**config.mk**
```make
export PLATFORM = asap7
export DESIGN_NAME = code_wr_fifo_flat
export DESIGN_NICKNAME = d
export VERILOG_FILES = /design/src/rtl/nmr_bus_pkg.sv /design/src/rtl/code_wr_fifo_if.sv /design/src/rtl/code_wr_fifo_core.sv /design/src/rtl/code_wr_fifo.sv /design/src/flat_wrapper.sv
export SDC_FILE = /design/constraint.sdc
export NUM_CORES = 1
export LEC_CHECK = 0
export BUFFER_PORTS_ARGS = -buffer_cell BUFx2_ASAP7_75t_R
export CORE_UTILIZATION = 28
export CORNER = BC
export CTS_BUF_LIST = BUFx4_ASAP7_75t_R BUFx8_ASAP7_75t_R
export CTS_CLUSTER_SIZE = 10
export DETAILED_ROUTE_END_ITERATION = 6
export SLEW_MARGIN = 20
export SYNTH_ARGS = -nofsm -noshare
export SYNTH_HDL_FRONTEND = slang
export SYNTH_HIERARCHICAL = 1
export SYNTH_MINIMUM_KEEP_SIZE = 0
export SYNTH_SLANG_ARGS = --single-unit
export TNS_END_PERCENT = 1
```
**constraint.sdc**
```tcl
# times in ps, capacitances in fF
create_clock -name clk_sys -period 750 [get_ports clk_sys]
set_clock_uncertainty 20 [all_clocks]
set_input_delay 112.5 -clock clk_sys [delete_from_list [all_inputs] [get_ports clk_sys]]
set_output_delay 112.5 -clock clk_sys [all_outputs]
set_load 1 [all_outputs]
```
**src/rtl/nmr_bus_pkg.sv**
```systemverilog
`default_nettype none
// ============================================================================
//  Package     : nmr_bus_pkg
//  Description : Shared widths, address map and control-bit indices for the
//                DSP code-write path into the pulse-sequence FIFO.
//  Revision    : 1.0 - initial release
// ============================================================================
package nmr_bus_pkg;

    localparam int DW         = 16;
    localparam int LOG2_DEPTH = 4;

    localparam logic [2:0] ADDR_DATA = 3'd0;
    localparam logic [2:0] ADDR_CTRL = 3'd1;

    localparam int CTRL_FIFO_CLR = 0;
    localparam int CTRL_FLAG_CLR = 1;

endpackage : nmr_bus_pkg
`default_nettype wire

```
**src/rtl/code_wr_fifo_if.sv**
```systemverilog
`default_nettype none
// ============================================================================
//  Interface   : code_wr_fifo_if
//  Description : DSP write bus, sequencer read handshake and status flags of
//                the code-write FIFO. The master drives the strobe, bus and
//                pop request. The slave (the FIFO) returns data and status.
//  Revision    : 1.0 - initial release
// ============================================================================
interface code_wr_fifo_if;
    import nmr_bus_pkg::*;

    logic                  code_en;
    logic [2:0]            xa;
    logic [DW-1:0]         xd;
    logic                  rd_en;
    logic [DW-1:0]         rd_data;
    logic                  rd_vld;
    logic                  empty;
    logic                  full;
    logic [LOG2_DEPTH:0]   count;
    logic                  ovf;
    logic                  unf;

    modport master (
        output code_en, xa, xd, rd_en,
        input  rd_data, rd_vld, empty, full, count, ovf, unf
    );

    modport slave (
        input  code_en, xa, xd, rd_en,
        output rd_data, rd_vld, empty, full, count, ovf, unf
    );

endinterface : code_wr_fifo_if
`default_nettype wire

```
**src/rtl/code_wr_fifo_core.sv**
```systemverilog
`default_nettype none
// ============================================================================
//  Module      : sync_fifo_core
//  Description : Single-clock FIFO. Holds the memory, the read and write
//                pointers (each with an extra wrap bit), and registered
//                count/empty/full flags. Pops are registered.
//  Revision    : 1.0 - initial release
// ============================================================================
module sync_fifo_core #(
    parameter int DATA_W = 16,
    parameter int ADDR_W = 4
) (
    input  wire logic              clk_sys,
    input  wire logic              rst_n,
    input  wire logic              i_clr,
    input  wire logic              i_push,
    input  wire logic              i_pop,
    input  wire logic [DATA_W-1:0] i_wdata,
    output logic      [DATA_W-1:0] o_rdata,
    output logic                   o_rvld,
    output logic                   o_empty,
    output logic                   o_full,
    output logic      [ADDR_W:0]   o_count
);

    localparam int C_DEPTH = 1 << ADDR_W;

    logic [DATA_W-1:0] r_mem [C_DEPTH];
    logic [ADDR_W:0]   r_wptr, r_rptr;
    logic [ADDR_W:0]   w_wptr_nxt, w_rptr_nxt;
    logic [ADDR_W:0]   r_count;
    logic [DATA_W-1:0] r_rdata;
    logic              r_rvld, r_empty, r_full;
    logic              w_push_ok, w_pop_ok;

    // A clear suppresses both push and pop. A push on full or a pop on empty is ignored.
    assign w_push_ok = i_push & ~r_full  & ~i_clr;
    assign w_pop_ok  = i_pop  & ~r_empty & ~i_clr;

    // Next pointer values. The flags are derived from these so that they
    // match the pointers after the edge.
    always_comb begin
        w_wptr_nxt = r_wptr;
        w_rptr_nxt = r_rptr;
        if (i_clr) begin
            w_wptr_nxt = '0;
            w_rptr_nxt = '0;
        end else begin
            if (w_push_ok) w_wptr_nxt = r_wptr + 1'b1;
            if (w_pop_ok)  w_rptr_nxt = r_rptr + 1'b1;
        end
    end

    // Storage array. This array is not reset.
    always_ff @(posedge clk_sys) begin
        if (w_push_ok) r_mem[r_wptr[ADDR_W-1:0]] <= i_wdata;
    end

    // Pointers, flags and the registered read port.
    always_ff @(posedge clk_sys) begin
        if (!rst_n) begin
            r_wptr  <= '0;
            r_rptr  <= '0;
            r_count <= '0;
            r_empty <= 1'b1;
            r_full  <= 1'b0;
            r_rvld  <= 1'b0;
            r_rdata <= '0;
        end else begin
            r_wptr  <= w_wptr_nxt;
            r_rptr  <= w_rptr_nxt;
            r_count <= w_wptr_nxt - w_rptr_nxt;
            r_empty <= (w_wptr_nxt == w_rptr_nxt);
            r_full  <= (w_wptr_nxt[ADDR_W] != w_rptr_nxt[ADDR_W]) &&
                       (w_wptr_nxt[ADDR_W-1:0] == w_rptr_nxt[ADDR_W-1:0]);
            r_rvld  <= w_pop_ok;
            if (w_pop_ok) r_rdata <= r_mem[r_rptr[ADDR_W-1:0]];
        end
    end

    assign o_rdata = r_rdata;
    assign o_rvld  = r_rvld;
    assign o_empty = r_empty;
    assign o_full  = r_full;
    assign o_count = r_count;

endmodule : sync_fifo_core
`default_nettype wire

```
**src/rtl/code_wr_fifo.sv**
```systemverilog
`default_nettype none
// ============================================================================
//  Module      : code_wr_fifo
//  Description : Decodes DSP code_en writes into FIFO pushes or control
//                writes (FIFO clear, flag clear). Keeps the sticky overflow
//                and underflow flags and serves the sequencer read port.
//  Revision    : 1.0 - initial release
// ============================================================================
module code_wr_fifo
    import nmr_bus_pkg::*;
(
    input  wire logic     clk_sys,
    input  wire logic     rst_n,
    code_wr_fifo_if.slave bus
);

    logic w_push_req, w_ctrl_wr, w_fifo_clr, w_flag_clr;
    logic w_ovf_set, w_unf_set;
    logic r_ovf, r_unf;
    logic w_empty, w_full;

    // The bus is trusted to be stable while code_en is high, so it is decoded directly.
    assign w_push_req = bus.code_en && (bus.xa == ADDR_DATA);
    assign w_ctrl_wr  = bus.code_en && (bus.xa == ADDR_CTRL);
    assign w_fifo_clr = w_ctrl_wr & bus.xd[CTRL_FIFO_CLR];
    assign w_flag_clr = w_ctrl_wr & bus.xd[CTRL_FLAG_CLR];

    // A push on full overflows even if a pop happens in the same cycle.
    // A clear takes priority over a pop on empty.
    assign w_ovf_set = w_push_req & w_full;
    assign w_unf_set = bus.rd_en & w_empty & ~w_fifo_clr;

    sync_fifo_core #(
        .DATA_W (DW),
        .ADDR_W (LOG2_DEPTH)
    ) u_core (
        .clk_sys (clk_sys),
        .rst_n   (rst_n),
        .i_clr   (w_fifo_clr),
        .i_push  (w_push_req),
        .i_pop   (bus.rd_en),
        .i_wdata (bus.xd),
        .o_rdata (bus.rd_data),
        .o_rvld  (bus.rd_vld),
        .o_empty (w_empty),
        .o_full  (w_full),
        .o_count (bus.count)
    );

    // Sticky error flags. A flag clear wins over a set in the same cycle.
    always_ff @(posedge clk_sys) begin
        if (!rst_n) begin
            r_ovf <= 1'b0;
            r_unf <= 1'b0;
        end else if (w_flag_clr) begin
            r_ovf <= 1'b0;
            r_unf <= 1'b0;
        end else begin
            if (w_ovf_set) r_ovf <= 1'b1;
            if (w_unf_set) r_unf <= 1'b1;
        end
    end

    assign bus.empty = w_empty;
    assign bus.full  = w_full;
    assign bus.ovf   = r_ovf;
    assign bus.unf   = r_unf;

endmodule : code_wr_fifo
`default_nettype wire

```
**src/flat_wrapper.sv**
```systemverilog
// flat-port wrapper written by rule: the top's interface ports become plain ports
module code_wr_fifo_flat import nmr_bus_pkg::*;
  (clk_sys, rst_n, bus_code_en, bus_xa, bus_xd, bus_rd_en, bus_rd_data, bus_rd_vld, bus_empty, bus_full, bus_count, bus_ovf, bus_unf);
  code_wr_fifo_if bus_i ();
  input  wire logic clk_sys;
  input  wire logic rst_n;
  input wire logic [$bits(bus_i.code_en)-1:0] bus_code_en;
  input wire logic [$bits(bus_i.xa)-1:0] bus_xa;
  input wire logic [$bits(bus_i.xd)-1:0] bus_xd;
  input wire logic [$bits(bus_i.rd_en)-1:0] bus_rd_en;
  output wire logic [$bits(bus_i.rd_data)-1:0] bus_rd_data;
  output wire logic [$bits(bus_i.rd_vld)-1:0] bus_rd_vld;
  output wire logic [$bits(bus_i.empty)-1:0] bus_empty;
  output wire logic [$bits(bus_i.full)-1:0] bus_full;
  output wire logic [$bits(bus_i.count)-1:0] bus_count;
  output wire logic [$bits(bus_i.ovf)-1:0] bus_ovf;
  output wire logic [$bits(bus_i.unf)-1:0] bus_unf;
  assign bus_i.code_en = bus_code_en;
  assign bus_i.xa = bus_xa;
  assign bus_i.xd = bus_xd;
  assign bus_i.rd_en = bus_rd_en;
  assign bus_rd_data = bus_i.rd_data;
  assign bus_rd_vld = bus_i.rd_vld;
  assign bus_empty = bus_i.empty;
  assign bus_full = bus_i.full;
  assign bus_count = bus_i.count;
  assign bus_ovf = bus_i.ovf;
  assign bus_unf = bus_i.unf;
  code_wr_fifo u_core (.clk_sys(clk_sys), .rst_n(rst_n), .bus(bus_i));
endmodule
```
After elaboration in Yosys (flattened, before gate mapping)
Memories as Yosys holds them, arrays and structs flattened. A register that Yosys moved wholly into a read port is not among the register bits.
Cells that the tools add are included.
{ "totals": {"word_cells": 41, "mem_bits_rw": 256, "output_inout_bits": 26, "ff_bits": 20, "n_memories": 1} }
{ "mem_list": {"columns": ["memory", "depth", "word_bits", "rd", "rd_clocked_by_memory_dff", "write_ports", "line", "rtl"], "rows": [
  ["u_core.u_core.r_mem", 16, 16, 1, 1, 1, "code_wr_fifo_core.sv:28", "logic [DATA_W-1:0] r_mem [C_DEPTH];"]
]} }
{ "op_classes": {"mux": 6, "bitwise_logic": 13, "add_sub_neg": 3, "eq_ne": 4, "reduce_logical": 6} }
{ "op_table": {"columns": ["operator", "count"], "rows": [
  ["2-to-1 mux 5 bit", 4],
  ["adder 5 x 1 -> 5 bit, second input constant", 2],
  ["AND 1 bit", 9],
  ["equality test 5 bit", 1],
  ["subtractor 5 bit", 1],
  ["equality test 4 bit", 1],
  ["inverter 1 bit", 4],
  ["equality test 3 x 1 -> 1 bit, second input constant", 1],
  ["logical AND 1 bit", 3],
  ["logical NOT 3 bit", 1],
  ["2-to-1 mux 1 bit", 2],
  ["OR reduction 2 bit", 1],
  ["logical NOT 1 bit", 1],
  ["inequality test 1 bit", 1]
]} }

Logic depth before layout (Yosys ltp)
Gate-level depths: netlist of run 1.
{ "logic_depth": {"depth_word": 9, "ltp_mapped": 12} }

By module
The synthesis of run 1 kept the hierarchy.
{ "by_module_without_submodules": {"columns": ["mod", "area_each_um2", "cells_each", "n_inst", "seq_area_each_um2"], "rows": [
  ["sync_fifo_core", 195.707, 1528, 1, 84.564],
  ["code_wr_fifo", 1.939, 19, 1, 0.583]
]} }

Worst setup path after synthesis of run 1
Ideal clock, no wire load.
{ "synth_timing": {"path_type": "input to register", "from": "in bus_xa[2]", "to": "reg u_core.u_core.r_count[3], in the netlist u_core/u_core/o_count[3]", "path_stages": 12, "setup_time_ps": 15.0, "t_arrival_ps": 333.2, "required_ps": 715.0, "slack_ps": 381.8, "n_path_buf": 2, "cell_sequence": "INVx1 -> AND5x1 -> BUFx6f -> NOR2x1 -> BUFx2 -> XNOR2x2 -> AND3x1 -> FAx1 -> INVx1 -> FAx1 -> XNOR2x2 -> AND2x2"} }
{ "synth_between": {"elab_chain_cells": 8} }
{ "synth_rtl": {"columns": ["element", "line", "rtl"], "rows": [
  ["start, declared", "flat_wrapper.sv:8", "input wire logic [$bits(bus_i.xa)-1:0] bus_xa;"],
  ["equality test 3 x 1 -> 1 bit *", "code_wr_fifo.sv:24", "assign w_ctrl_wr = bus.code_en && (bus.xa == ADDR_CTRL);"],
  ["logical AND 1 bit *", "code_wr_fifo.sv:24", null],
  ["AND 1 bit *", "code_wr_fifo.sv:25", "assign w_fifo_clr = w_ctrl_wr & bus.xd[CTRL_FIFO_CLR];"],
  ["net u_core.w_fifo_clr", "code_wr_fifo.sv:17", "logic w_push_req, w_ctrl_wr, w_fifo_clr, w_flag_clr;"],
  ["inverter 1 bit", "code_wr_fifo_core.sv:37, code_wr_fifo_core.sv:38", null],
  ["AND 1 bit, on equally long branches", "code_wr_fifo_core.sv:37, code_wr_fifo_core.sv:38", null],
  ["2-to-1 mux 5 bit, on equally long branches", "code_wr_fifo_core.sv:49, code_wr_fifo_core.sv:50", null],
  ["2-to-1 mux 5 bit", "code_wr_fifo_core.sv:45", "if (i_clr) begin"],
  ["subtractor 5 bit *", "code_wr_fifo_core.sv:72", "r_count <= w_wptr_nxt - w_rptr_nxt;"],
  ["end signal, assigned", "code_wr_fifo_core.sv:72", null],
  ["end, declared", "code_wr_fifo_core.sv:31", "logic [ADDR_W:0] r_count;"]
]} }
The timed path passes the listed nets; every way through them passes the cells marked *.
A chain may end at the register's enable or synchronous reset.

Final worst setup path of run 1
{ "layout_timing": {"from": "in bus_xd[0]", "to": "mem u_core.u_core.r_mem[2][14]"} }
{ "layout_between": {"elab_chain_cells": 5} }
{ "layout_rtl": {"columns": ["element", "line", "rtl"], "rows": [
  ["start, declared", "flat_wrapper.sv:9", "input wire logic [$bits(bus_i.xd)-1:0] bus_xd;"],
  ["AND 1 bit", "code_wr_fifo.sv:25", null],
  ["net u_core.w_fifo_clr", "code_wr_fifo.sv:17", null],
  ["inverter 1 bit", "code_wr_fifo_core.sv:37", "assign w_push_ok = i_push & ~r_full & ~i_clr;"],
  ["AND 1 bit", "code_wr_fifo_core.sv:37", null],
  ["2-to-1 mux 1 bit", "code_wr_fifo_core.sv:56", "if (w_push_ok) r_mem[r_wptr[ADDR_W-1:0]] <= i_wdata;"],
  ["2-to-1 mux 1 bit (implied by the code)", "code_wr_fifo_core.sv:56", null],
  ["end, declared", "code_wr_fifo_core.sv:28", null]
]} }
The timed path passes the listed nets, and every way through them passes these cells.

==> metrics.md, run 1 <==
| Metric | Value |
|---|---|
| DR vias | `approximately 13000` |
| Mapped Cells | `1547` |
| Yosys reg bits | `292` |
| Overall Power | `1.22 mW` |
| Status | `finished, final reports clean` |
| GRT Overall Usage | `0.0628` |
| Min Hold Slack | `17.3 ps` |
| Fmax | `2.32 GHz` |
| Worst path arrival time | `463 ps` |
| Worst-path clk slew | `around 12 ps` |
| Slew HR | `0.324` |
| Vias in the first global route | `~12000` |
| Largest net degree at the start of global routing | `76` |
| Top post-synthesis cells by area | `DFFHQNx1 43%, AO21x1 14%, NAND2x1 6.6%` |
| Largest family of logic cells by synthesized area | `compound AO/OA/AOI/OAI gates` |
| WL M2 | `1940 um` |
| Cells resized by post-CTS repair | `0` |
| M3 wire length | `1950 um` |
| Area Overhead vs Synth | `5.30%` |
| Cts hold-fix bufs | `0` |
| Hpwl dp | `2540 um` |
| Post-CTS setup buffers | `0` |
| Worst Hold Class | `reg2reg` |
| Syn nets | `1572` |
| CP Class | `in2reg` |
| Total grt overflow | `0` |
| Final hold violation count | `0` |
| Initial DRC Count | `234` |
| Num rows | `slightly below 100` |
| Pwr/cell area | `5880 mW/mm^2` |
| M4 WL | `slightly below 400 um` |
| First-pass GRT wire length | `between 6000 and 7000 um` |
| Clk root buf | `BUFx8` |
| Worst Max-Slew Pin Slew | `216 ps` |
| Synth cell count leaders | `326 x AO21x1, 292 x DFFHQNx1, 150 x NAND2x1, 138 x NOR2x1` |
| Initial Utilization | `0.282` |
| Post-DR wirelength/cell | `2.46 um` |
| Nets | `1539` |
| Via/cell ratio | `7.45` |
| Mapped Area | `198 um^2` |
| Final setup viols | `0` |
| CTS tree | `built` |
| Worst skew pair latency | `63 ps` |
| Unique cell type count in the Yosys netlist | `41` |
| Die H | `28.6 um` |
| RSZ-0062 raised after global routing | `false` |
| Final min period | `432 ps` |
| Syn. warnings | `34` |
| DRC Markers | `0` |
| Inst Count DP | `around 1700` |
| Die W | `28.6 um` |
| Routability Congestion | `0.546` |
| Final setup TNS | `0 ps` |
| Post-synthesis compound-gate area fraction | `0.264` |
| WL final | `4370 um` |
| Final instance area | `208 um^2` |
| Most common cell in the netlist | `AO21x1` |
| DIE AREA | `816 um^2` |
| Antenna diodes | `0` |
| Period utilization | `0.576` |
| Static Leak | `143 nW` |
| CP startpoint kind | `input pin` |
| Worst Path Required | `782 ps` |
| Setup crit end kind | `flip-flop` |
| Core area | `702 um^2` |
| Drt first pass iters | `6` |
| VDD IR max | `0.00192 V` |
| Max_cap viols | `0` |
| Share of cells above drive strength 1 | `0.286` |
| Final number of max-transition violations | `0` |
| Sequential-to-total area share from yosys stat | `0.431` |
| Main synth FF type | `DFFHQNx1` |
| Placed Instance Area | `roughly 200 um^2` |
| CTS buffer count | `36` |
| Post-synthesis adder-cell area fraction | `0.00339` |
| Ys async rst share | `0` |
| Xor and xnor area share after synthesis | `0.0100` |
| Simple-gate area share of the yosys netlist | `0.222` |
| Syn_area_per_cell | `0.128 um^2` |
| Worst-path fanout max | `30` |
| Max clock buf depth | `3` |
| Top cell type's share of synthesized area | `0.431` |
| Cell taking the most area after synthesis | `DFFHQNx1` |
| H-tree levels | `2` |
| I/O pin count | `49` |
| Number of port buffers | `48` |
| Clk sink count | `292` |
| Post-route insts no fill | `1775` |
| Antenna viol nets, final | `0` |
report_power, final:
group	internal, mW	switching, mW	total (mW)
Sequential	0.614	0.0110	0.625
Clock	0.278	0.205	0.483
Combinational	0.0628	0.0532	0.116
Total	0.955	0.269	1.22
kinds of logic (layout without fill, tap and decap cells):
logic type               after synthesis  after routing
XOR/XNOR                              12             12
flip-flops                           292            292
buffers and inverters                211            193
AO/OA/AOI/OAI                        539            539
AND/OR/NAND/NOR                      489            489
adder cells (fa/ha/maj)                4              4
through the flow:
stage | util | worst slack, ps
final | 0.297 | 318
after global routing | 0.297 | 311
after CTS | 0.296 | 327
after detailed placement | 0.284 | 259
after global placement | 0.284 | 263
after floorplan | - | 382
sequential cells by signal (all words and copies together), names as in the netlist:
signal                 count
u_core/bus.unf             1
u_core/u_core/o_count      5
u_core/u_core/o_rdata     16
u_core/u_core/o_rvld       1
u_core/u_core/r_wptr       5
u_core/u_core/o_full       1
u_core/u_core/r_mem      256
u_core/u_core/r_rptr       5
u_core/bus.ovf             1
u_core/u_core/o_empty      1
final timing paths:
check,startpoint,endpoint,slack [ps],depth (start not counted)
max,bus_xd[0],u_core/u_core/r_mem[2][14]$_DFFE_PP_,318,6
min,u_core/u_core/r_mem[5][15]$_DFFE_PP_,u_core/u_core/r_mem[5][15]$_DFFE_PP_,17,1
max reg2reg,u_core/u_core/r_rptr[1]$_SDFF_PN0_,u_core/u_core/o_rdata[8]$_SDFFE_PN0P_,371,6
min reg2reg,u_core/u_core/r_mem[5][15]$_DFFE_PP_,u_core/u_core/r_mem[5][15]$_DFFE_PP_,17,1
cell type report:
| type | instances | area, um^2 |
|---|---|---|
| Timing Repair Buffer | 63 | 5.31 |
| Fill cell | 3063 | 493 |
| Multi-Input combinational cell | 1044 | 98.7 |
| Clock inverter | 1 | 0.0583 |
| Clock buffer | 52 | 8.22 |
| Sequential cell | 292 | 85.2 |
| Inverter | 77 | 3.46 |
| Tap cell | 246 | 7.17 |
cell usage in the layout, fill, tap and decap left out, types with 4 or more instances in the layout:
cell type	count
BUFx8	40
AND4x1	5
INVx2	5
OR4x1	4
BUFx3	10
OR2x2	12
INVx1	72
AOI211x1	8
NOR2x1	138
AOI21x1	23
OR3x1	36
NAND2x1	150
AND3x1	22
AO21x1	326
XNOR2x1	4
OA21x2	118
DFFHQNx1	290
XNOR2x2	6
BUFx2	48
OA211x2	59
BUFx4	12
AND2x2	106
critical path, stage by stage:
cell	delay [ps]
BUFx2	29
AND5x1	74
INVx1	51
AND3x1	43
NAND2x1	102
OA21x2	35
per-layer routing:
metal / vias up / GRT usage / share of wire
M1: 5078 / - / -
M2: 7369 / 0.163 / 0.44
M3: 700 / 0.118 / 0.45
M4: 68 / 0.0135 / 0.091
M5: 0 / 0.0111 / 0.018
M6: 0 / 0 / 0
M7: - / 0 / 0
(Power assumes the default switching activity.)
==> inputs of run 2 (changes only) <==
--- a/config.mk
+++ b/config.mk
@@ -5,6 +5,7 @@
 export SDC_FILE = /design/constraint.sdc
 export NUM_CORES = 1
 export LEC_CHECK = 0
+export ABC_AREA = 1
 export BUFFER_PORTS_ARGS = -buffer_cell BUFx2_ASAP7_75t_R
 export CORE_UTILIZATION = 28
 export CORNER = BC
==> constraint.sdc (replaced) <==
# times in ps, capacitances in fF
create_clock -name clk_sys -period 380 [get_ports clk_sys]
set_clock_uncertainty 20 [all_clocks]
set_input_delay 57 -clock clk_sys [delete_from_list [all_inputs] [get_ports clk_sys]]
set_output_delay 57 -clock clk_sys [all_outputs]
set_load 1 [all_outputs]
==> run 2 against run 1 <==
First-iteration DRC count rose by 20%. Via count barely moved. Power rose by 96%. Worst hold slack got worse by 12 ps. Synthesized cell count rose by 0.58%. Final cell count rose by 3.7%. Clock power rose by 99%.
==> metrics.md, run 2 <==
| Metric | Value |
|---|---|
| Largest net degree at the start of global routing | `110 (+45%)` |
| Worst skew pair latency | `64 ps (about the same)` |
| Top Usage Layer GRT | `M2` |
| Worst Hold Class | `in2reg` |
| H-tree levels | `2 (unchanged)` |
| Hpwl dp | `2790 um (+10%)` |
| Final min period | `302 ps` |
| Cell mode on critical path | `AOI21x1` |
| Post-layout util | `0.306 (+0.00939)` |
| Overall Power | `2.40 mW (+96%)` |
| Post-route insts no fill | `1841 (+3.7%)` |
| Final number of max-transition violations | `0 (unchanged)` |
| Total grt overflow | `0 (unchanged)` |
| Inst Count DP | `1772 (+3.0%)` |
| Final setup TNS | `0 ps (unchanged)` |
| Top post-synthesis cells by area | `DFFHQNx1 43%, OA21x2 11%, AO21x1 9.5%` |
| Routability Congestion | `0.544 (-0.46%)` |
| M4 Track Usage GR | `0.0175 (+0.00400)` |
| Syn. warnings | `34 (unchanged)` |
| Syn_area_per_cell | `0.128 um^2 (+0.35%)` |
| Worst Path Required | `415 ps (-366 ps)` |
| Worst-path clk slew | `12 ps (about the same)` |
| Core area | `704 um^2 (+0.41%)` |
| Final hold violation count | `0 (unchanged)` |
| Antenna viol nets, final | `0 (unchanged)` |
| I/O pin count | `49 (unchanged)` |
| Unique cell type count in the Yosys netlist | `31 (-24%)` |
| Final setup viols | `0 (unchanged)` |
| Setup crit end kind | `flip-flop` |
| Worst path arrival time | `337 ps (-126 ps)` |
| CTS buffer count | `36 (unchanged)` |
| Vias in the first global route | `11900 (+1.8%)` |
| Most frequent cells in the layout | `291 x DFFHQNx1, 224 x OA21x2, 217 x AO21x1` |
| VDD IR max | `0.00446 V (+130%)` |
| Die W | `28.7 um (+0.43%)` |
| Post-CTS setup buffers | `0 (unchanged)` |
| Ys async rst share | `0 (unchanged)` |
| Mapped Cells | `1556 (+0.58%)` |
| Static Leak | `145 nW (+1.2%)` |
| Antenna diodes | `0 (unchanged)` |
| GRT Overall Usage | `0.0663 (+0.00355)` |
| Clk root buf | `BUFx8` |
| Post-DR wirelength/cell | `2.51 um (+2.0%)` |
| Via/cell ratio | `7.18 (-3.5%)` |
| Slowest cell delay on critical path | `52 ps (-50 ps)` |
| Drt first pass iters | `4 (-2)` |
| Top cell type's share of synthesized area | `0.427 (-0.00400)` |
| Largest register FFs | `256 (unchanged)` |
| Final instance area | `216 um^2 (+3.6%)` |
| Fmax | `~3.3 GHz` |
| CP delay by family, top | `simple AND/OR/NAND/NOR gates` |
| Sequential-to-total area share from yosys stat | `0.427 (-0.00400)` |
| CP max-delay cell | `INVx2` |
| Ordered list of cells on the worst path | `NOR2x2, INVx2, OAI21x1, AOI21x1, NAND2x1, AOI21x1, NAND2x1, AOI21x1, NOR2x1` |
| CP Class | `reg2reg` |
| Die H | `28.7 um (+0.43%)` |
| Most common cell in the netlist | `DFFHQNx1` |
| Fillcell total | `3148 (+2.8%)` |
| Syn nets | `1581 (+0.57%)` |
| Mapped Area | `199 um^2 (+0.94%)` |
| Period utilization | `0.794` |
| Status | `finished, final reports clean` |
| Nets | `1605 (+4.3%)` |
| DR vias | `13200 (+0.083%)` |
| DRC Markers | `0 (unchanged)` |
| DIE AREA | `823 um^2 (+0.87%)` |
| Max_cap viols | `0 (unchanged)` |
| Placed Instance Area | `206 um^2 (+3.4%)` |
| Most common cell after layout, fill and taps aside | `DFFHQNx1` |
| Cell taking the most area after synthesis | `DFFHQNx1` |
| Initial Utilization | `0.283 (+0.00149)` |
| Yosys reg bits | `292 (unchanged)` |
| CTS tree | `built` |
| RSZ-0062 raised after global routing | `false` |
| Synth cell count leaders | `292 x DFFHQNx1, 224 x OA21x2, 217 x AO21x1, 182 x NAND2x1, 181 x NOR2x1` |
| Num rows | `98 (unchanged)` |
| GR Util M2 | `0.160 (-0.00341)` |
| Area Overhead vs Synth | `8.06%` |
| Pwr/cell area | `11100 mW/mm^2 (+89%)` |
| CP startpoint kind | `flip-flop` |
| Critical path buffer and inverter count | `1 (-1)` |
| Number of port buffers | `48 (unchanged)` |
| Max clock buf depth | `3 (unchanged)` |
| Initial DRC Count | `280 (+20%)` |
| First-pass GRT wire length | `6840 um (+4.4%)` |
| Worst-path fanout max | `28 (-6.7%)` |
| Slew HR | `0.336 (+0.0118)` |
| Share of cells above drive strength 1 | `0.266 (-0.0200)` |
| Clk sink count | `292 (unchanged)` |
| Main synth FF type | `DFFHQNx1` |
| M3 GRT Util | `0.135 (+0.0165)` |
| WL final | `4620 um (+5.8%)` |
| Worst Max-Slew Pin Slew | `212 ps (-3.79 ps)` |
## run 2: changes by cell type in the layout (fill, tap and decap cells not counted), moves of 32 or more
| cell | change |
|---|---|
| OR3x1 | -36 |
| NOR2x1 | +43 |
| OA211x2 | -56 |
| NAND2x1 | +32 |
| OA21x2 | +106 |
| AND2x2 | -91 |
| INVx1 | +81 |
| AO21x1 | -109 |
## run 2: stage by stage
stage                     setup slack, ps  hold slack (ps)
after CTS                            77.6            0.723
after detailed placement             43.5             17.4
after global placement               45.0             16.3
after floorplan                      51.7             15.1
after global routing                 66.0             2.03
final                                78.1             5.28
## run 2: report_power, final
group | total (mW) | internal, mW | switching (mW) | leakage, nW
Sequential | 1.22 | 1.21 | 0.0141 | 41.4
Combinational | 0.217 | 0.0998 | 0.117 | 96.7
Clock | 0.959 | 0.544 | 0.415 | 7.04
Total | 2.40 | 1.85 | 0.546 | 145
## run 2: worst paths after layout
kind	startpoint	endpoint	slack, ps	cells past startpoint
worst max-delay path	u_core/u_core/r_rptr[1]$_SDFF_PN0_	u_core/u_core/o_count[4]$_SDFF_PN0_	78	9
worst min register to register	u_core/bus.unf$_SDFFE_PP0P_	u_core/bus.unf$_SDFFE_PP0P_	17	1
worst max register to register	u_core/u_core/r_rptr[1]$_SDFF_PN0_	u_core/u_core/o_count[4]$_SDFF_PN0_	78	9
worst min-delay path	bus_xd[10]	u_core/u_core/r_mem[1][10]$_DFFE_PP_	5	2
## run 2: area by class of cell
type / instances / area (um^2) / area share
tap: 246 / 7.17 / 0.0333
timing repair buffer: 104 / 9.33 / 0.0433
sequential: 292 / 85.2 / 0.395
multi-input combinational: 986 / 98.4 / 0.457
clock buffer: 51 / 8.12 / 0.0377
clock inverter: 2 / 0.160 / 0.000744
inverter: 160 / 7.19 / 0.0333
## run 2: cell families (layout without fill, tap and decap cells)
logic type / after synthesis / after routing / share of synthesized area
AO/OA/AOI/OAI: 571 / 571 / 0.302
AND/OR/NAND/NOR: 409 / 409 / 0.186
flip-flops: 292 / 292 / 0.427
buffers and inverters: 278 / 317 / 0.0797
XOR/XNOR: 4 / 4 / 0.00322
adder cells (fa/ha/maj): 2 / 2 / 0.00205
## run 2: repair_timing
item / in CTS / in global routing
hold buffers: 16 / 0
resized for setup: 0 / 0
endpoints found under the hold margin: 117 / 0
## run 2: metal layers
layer,share of wire,vias to the layer above,routed length [um]
M1,-,5151,-
M2,0.42,7385,1960
M3,0.48,609,2210
M4,0.081,81,372
M5,0.015,0,71
M6,0,0,0
M7,0,-,0
==> inputs of run 3 (changes only) <==
==> constraint.sdc (replaced) <==
# times in ps, capacitances in fF
create_clock -name clk_sys -period 310 [get_ports clk_sys]
set_clock_uncertainty 20 [all_clocks]
set_input_delay 46.5 -clock clk_sys [delete_from_list [all_inputs] [get_ports clk_sys]]
set_output_delay 46.5 -clock clk_sys [all_outputs]
set_load 1 [all_outputs]
==> run 3 against run 2 <==
Sequential share of layout area shrank 0.69 points. Power grew 27%. Sequential cell count is the same. Non-clock buffer count grew 36. Via count grew 2.0%. Critical path depth shrank 2. Wire length grew 0.39%. Maximum frequency grew 3.3%.
==> metrics.md, run 3 (synthesized netlist as in run 2, its figures left out) <==
| Metric | Value |
|---|---|
| DR vias | `13500 (+2.0%)` |
| Largest register FFs | `256 (unchanged)` |
| Inst Count DP | `1790 (+1.0%)` |
| DIE AREA | `823 um^2 (unchanged)` |
| Worst Max-Slew Pin Slew | `251 ps (+38.3 ps)` |
| Fmax | `3.42 GHz (+3.3%)` |
| Sw frac | `0.223 (-0.00466)` |
| CP startpoint kind | `flip-flop` |
| Max_cap viols | `0 (unchanged)` |
| Die H | `28.7 um (unchanged)` |
| Total grt overflow | `0 (unchanged)` |
| Via/cell ratio | `7.16 (-0.37%)` |
| Routability Congestion | `0.550 (+1.1%)` |
| Nets | `1642 (+2.3%)` |
| Switch Pwr | `679 uW (+24%)` |
| CTS buffer count | `37 (+2.8%)` |
| Worst-path clk slew | `12 ps (about the same)` |
| Final setup viols | `0 (unchanged)` |
| Pwr/cell area | `13900 mW/mm^2 (+25%)` |
| R2R setup slack | `18 ps (-60 ps)` |
| Gate power share | `0.090 (about the same)` |
| Drt first pass iters | `4 (unchanged)` |
| Post-route insts no fill | `1884 (+2.3%)` |
| Post-DR wirelength/cell | `2.46 um (-1.9%)` |
| Number of port buffers | `48 (unchanged)` |
| RSZ-0062 raised after global routing | `false` |
| Most frequent cells in the layout | `291 x DFFHQNx1, 224 x OA21x2, 217 x AO21x1` |
| Fillcell total | `3185 (+1.2%)` |
| Worst path arrival time | `323 ps (-14 ps)` |
| Share of cells above drive strength 1 | `0.286 (+0.0199)` |
| Status | `finished, final reports clean` |
| I/O pin count | `49 (unchanged)` |
| Die W | `28.7 um (unchanged)` |
| Final hold violation count | `0 (unchanged)` |
| GRT Overall Usage | `0.0673 (+0.000946)` |
| VDD IR max | `0.00441 V (-1.1%)` |
| Period utilization | `0.943 (+0.148)` |
| Antenna viol nets, final | `0 (unchanged)` |
| Max clock buf depth | `3 (unchanged)` |
| Vias in the first global route | `12300 (+3.3%)` |
| Clk root buf | `BUFx8` |
| Area Overhead vs Synth | `9.98%` |
| Hpwl dp | `2850 um (+2.2%)` |
| Initial DRC Count | `220 (-21%)` |
| Clk sink count | `292 (unchanged)` |
| Initial Utilization | `0.283 (unchanged)` |
| Setup crit end kind | `flip-flop` |
| Worst Path Required | `341 ps (-75 ps)` |
| Overall Power | `3.05 mW (+27%)` |
| Slew HR | `0.217 (-0.120)` |
| Clk pwr share | `0.416 (+0.016)` |
| CP Class | `reg2reg` |
| Most common cell after layout, fill and taps aside | `DFFHQNx1` |
| Largest net degree at the start of global routing | `90 (-18%)` |
| Num rows | `98 (unchanged)` |
| Worst-path fanout max | `89 (+220%)` |
| Worst skew pair latency | `63 ps (about the same)` |
| Static Leak | `149 nW (+2.6%)` |
| H-tree levels | `2 (unchanged)` |
| Worst Hold Class | `in2reg` |
| First-pass GRT wire length | `6960 um (+1.8%)` |
| Final min period | `292 ps (-9.58 ps)` |
| P_int | `2.37 mW (+28%)` |
| Flop pwr share | `0.493 (-0.017)` |
| DRC Markers | `0 (unchanged)` |
| Final number of max-transition violations | `0 (unchanged)` |
| CTS tree | `built` |
| Antenna diodes | `0 (unchanged)` |
| Post-CTS setup buffers | `0 (unchanged)` |
| WL final | `4630 um (+0.39%)` |
| Core area | `704 um^2 (unchanged)` |
## run 3: area by class of cell
cell class	instances	area [um^2]	area share
timing repair buffer	140	12.1	0.0552
clock inverter	2	0.131	0.000598
sequential	292	85.2	0.388
clock buffer	58	9.20	0.0419
tap	246	7.17	0.0327
multi-input combinational	986	98.4	0.449
inverter	160	7.20	0.0328
## run 3: critical path, stage by stage, from the launching register on
cell      delay, ps
DFFHQNx2         50
BUFx6f           24
NAND2x1          32
OA21x2           22
OA21x2           16
AO21x1           16
OAI22x1          13
AOI21x1          10
## run 3: worst paths after layout
| check | start | endpoint | cells past startpoint |
|---|---|---|---|
| min | bus_xd[10] | u_core/u_core/r_mem[11][10]$_DFFE_PP_ | 3 |
| max | u_core/u_core/r_rptr[0]$_SDFF_PN0_ | u_core/u_core/o_rdata[11]$_SDFFE_PN0P_ | 7 |
| max reg2reg | u_core/u_core/r_rptr[0]$_SDFF_PN0_ | u_core/u_core/o_rdata[11]$_SDFFE_PN0P_ | 7 |
| min reg2reg | u_core/u_core/r_mem[6][11]$_DFFE_PP_ | u_core/u_core/r_mem[6][11]$_DFFE_PP_ | 2 |
## run 3: power by group through the flow
stage	registers, mW	logic [mW]	clock network (mW)
final	1.50	0.275	1.27
after CTS	1.50	0.276	1.28
after global routing	1.50	0.289	1.33
after global placement	1.55	0.262	0
after detailed placement	1.55	0.263	0
after floorplan	1.54	0.219	0
## run 3: repair_timing
item | in CTS | in global routing
resized for setup | 0 | 0
hold buffers | 34 | 0
endpoints found under the hold margin | 173 | 0
## run 3: through the flow
step / worst slack [ps] / utilization / TNS (ps) / instance area, um^2 / hold WS [ps]
after floorplan: 0.528 / - / 0 / 200 / 15.1
after global placement: 2.41 / 0.295 / 0 / 208 / 16.1
after detailed placement: -0.590 / 0.295 / -0.590 / 208 / 16.9
after CTS: 42.5 / 0.311 / 0 / 219 / 0.673
after global routing: 11.8 / 0.311 / 0 / 219 / 2.23
final: 17.7 / 0.311 / 0 / 219 / 4.94
## run 3: layer usage
metal	vias up	routed length (um)	GRT usage	part of all wire
M1	5231	-	-	-
M3	574	2230	0.136	0.48
M6	0	0	0	0
M2	7577	1940	0.160	0.42
M5	0	113	0.0153	0.024
M7	-	0	0	0
M4	103	357	0.0157	0.077
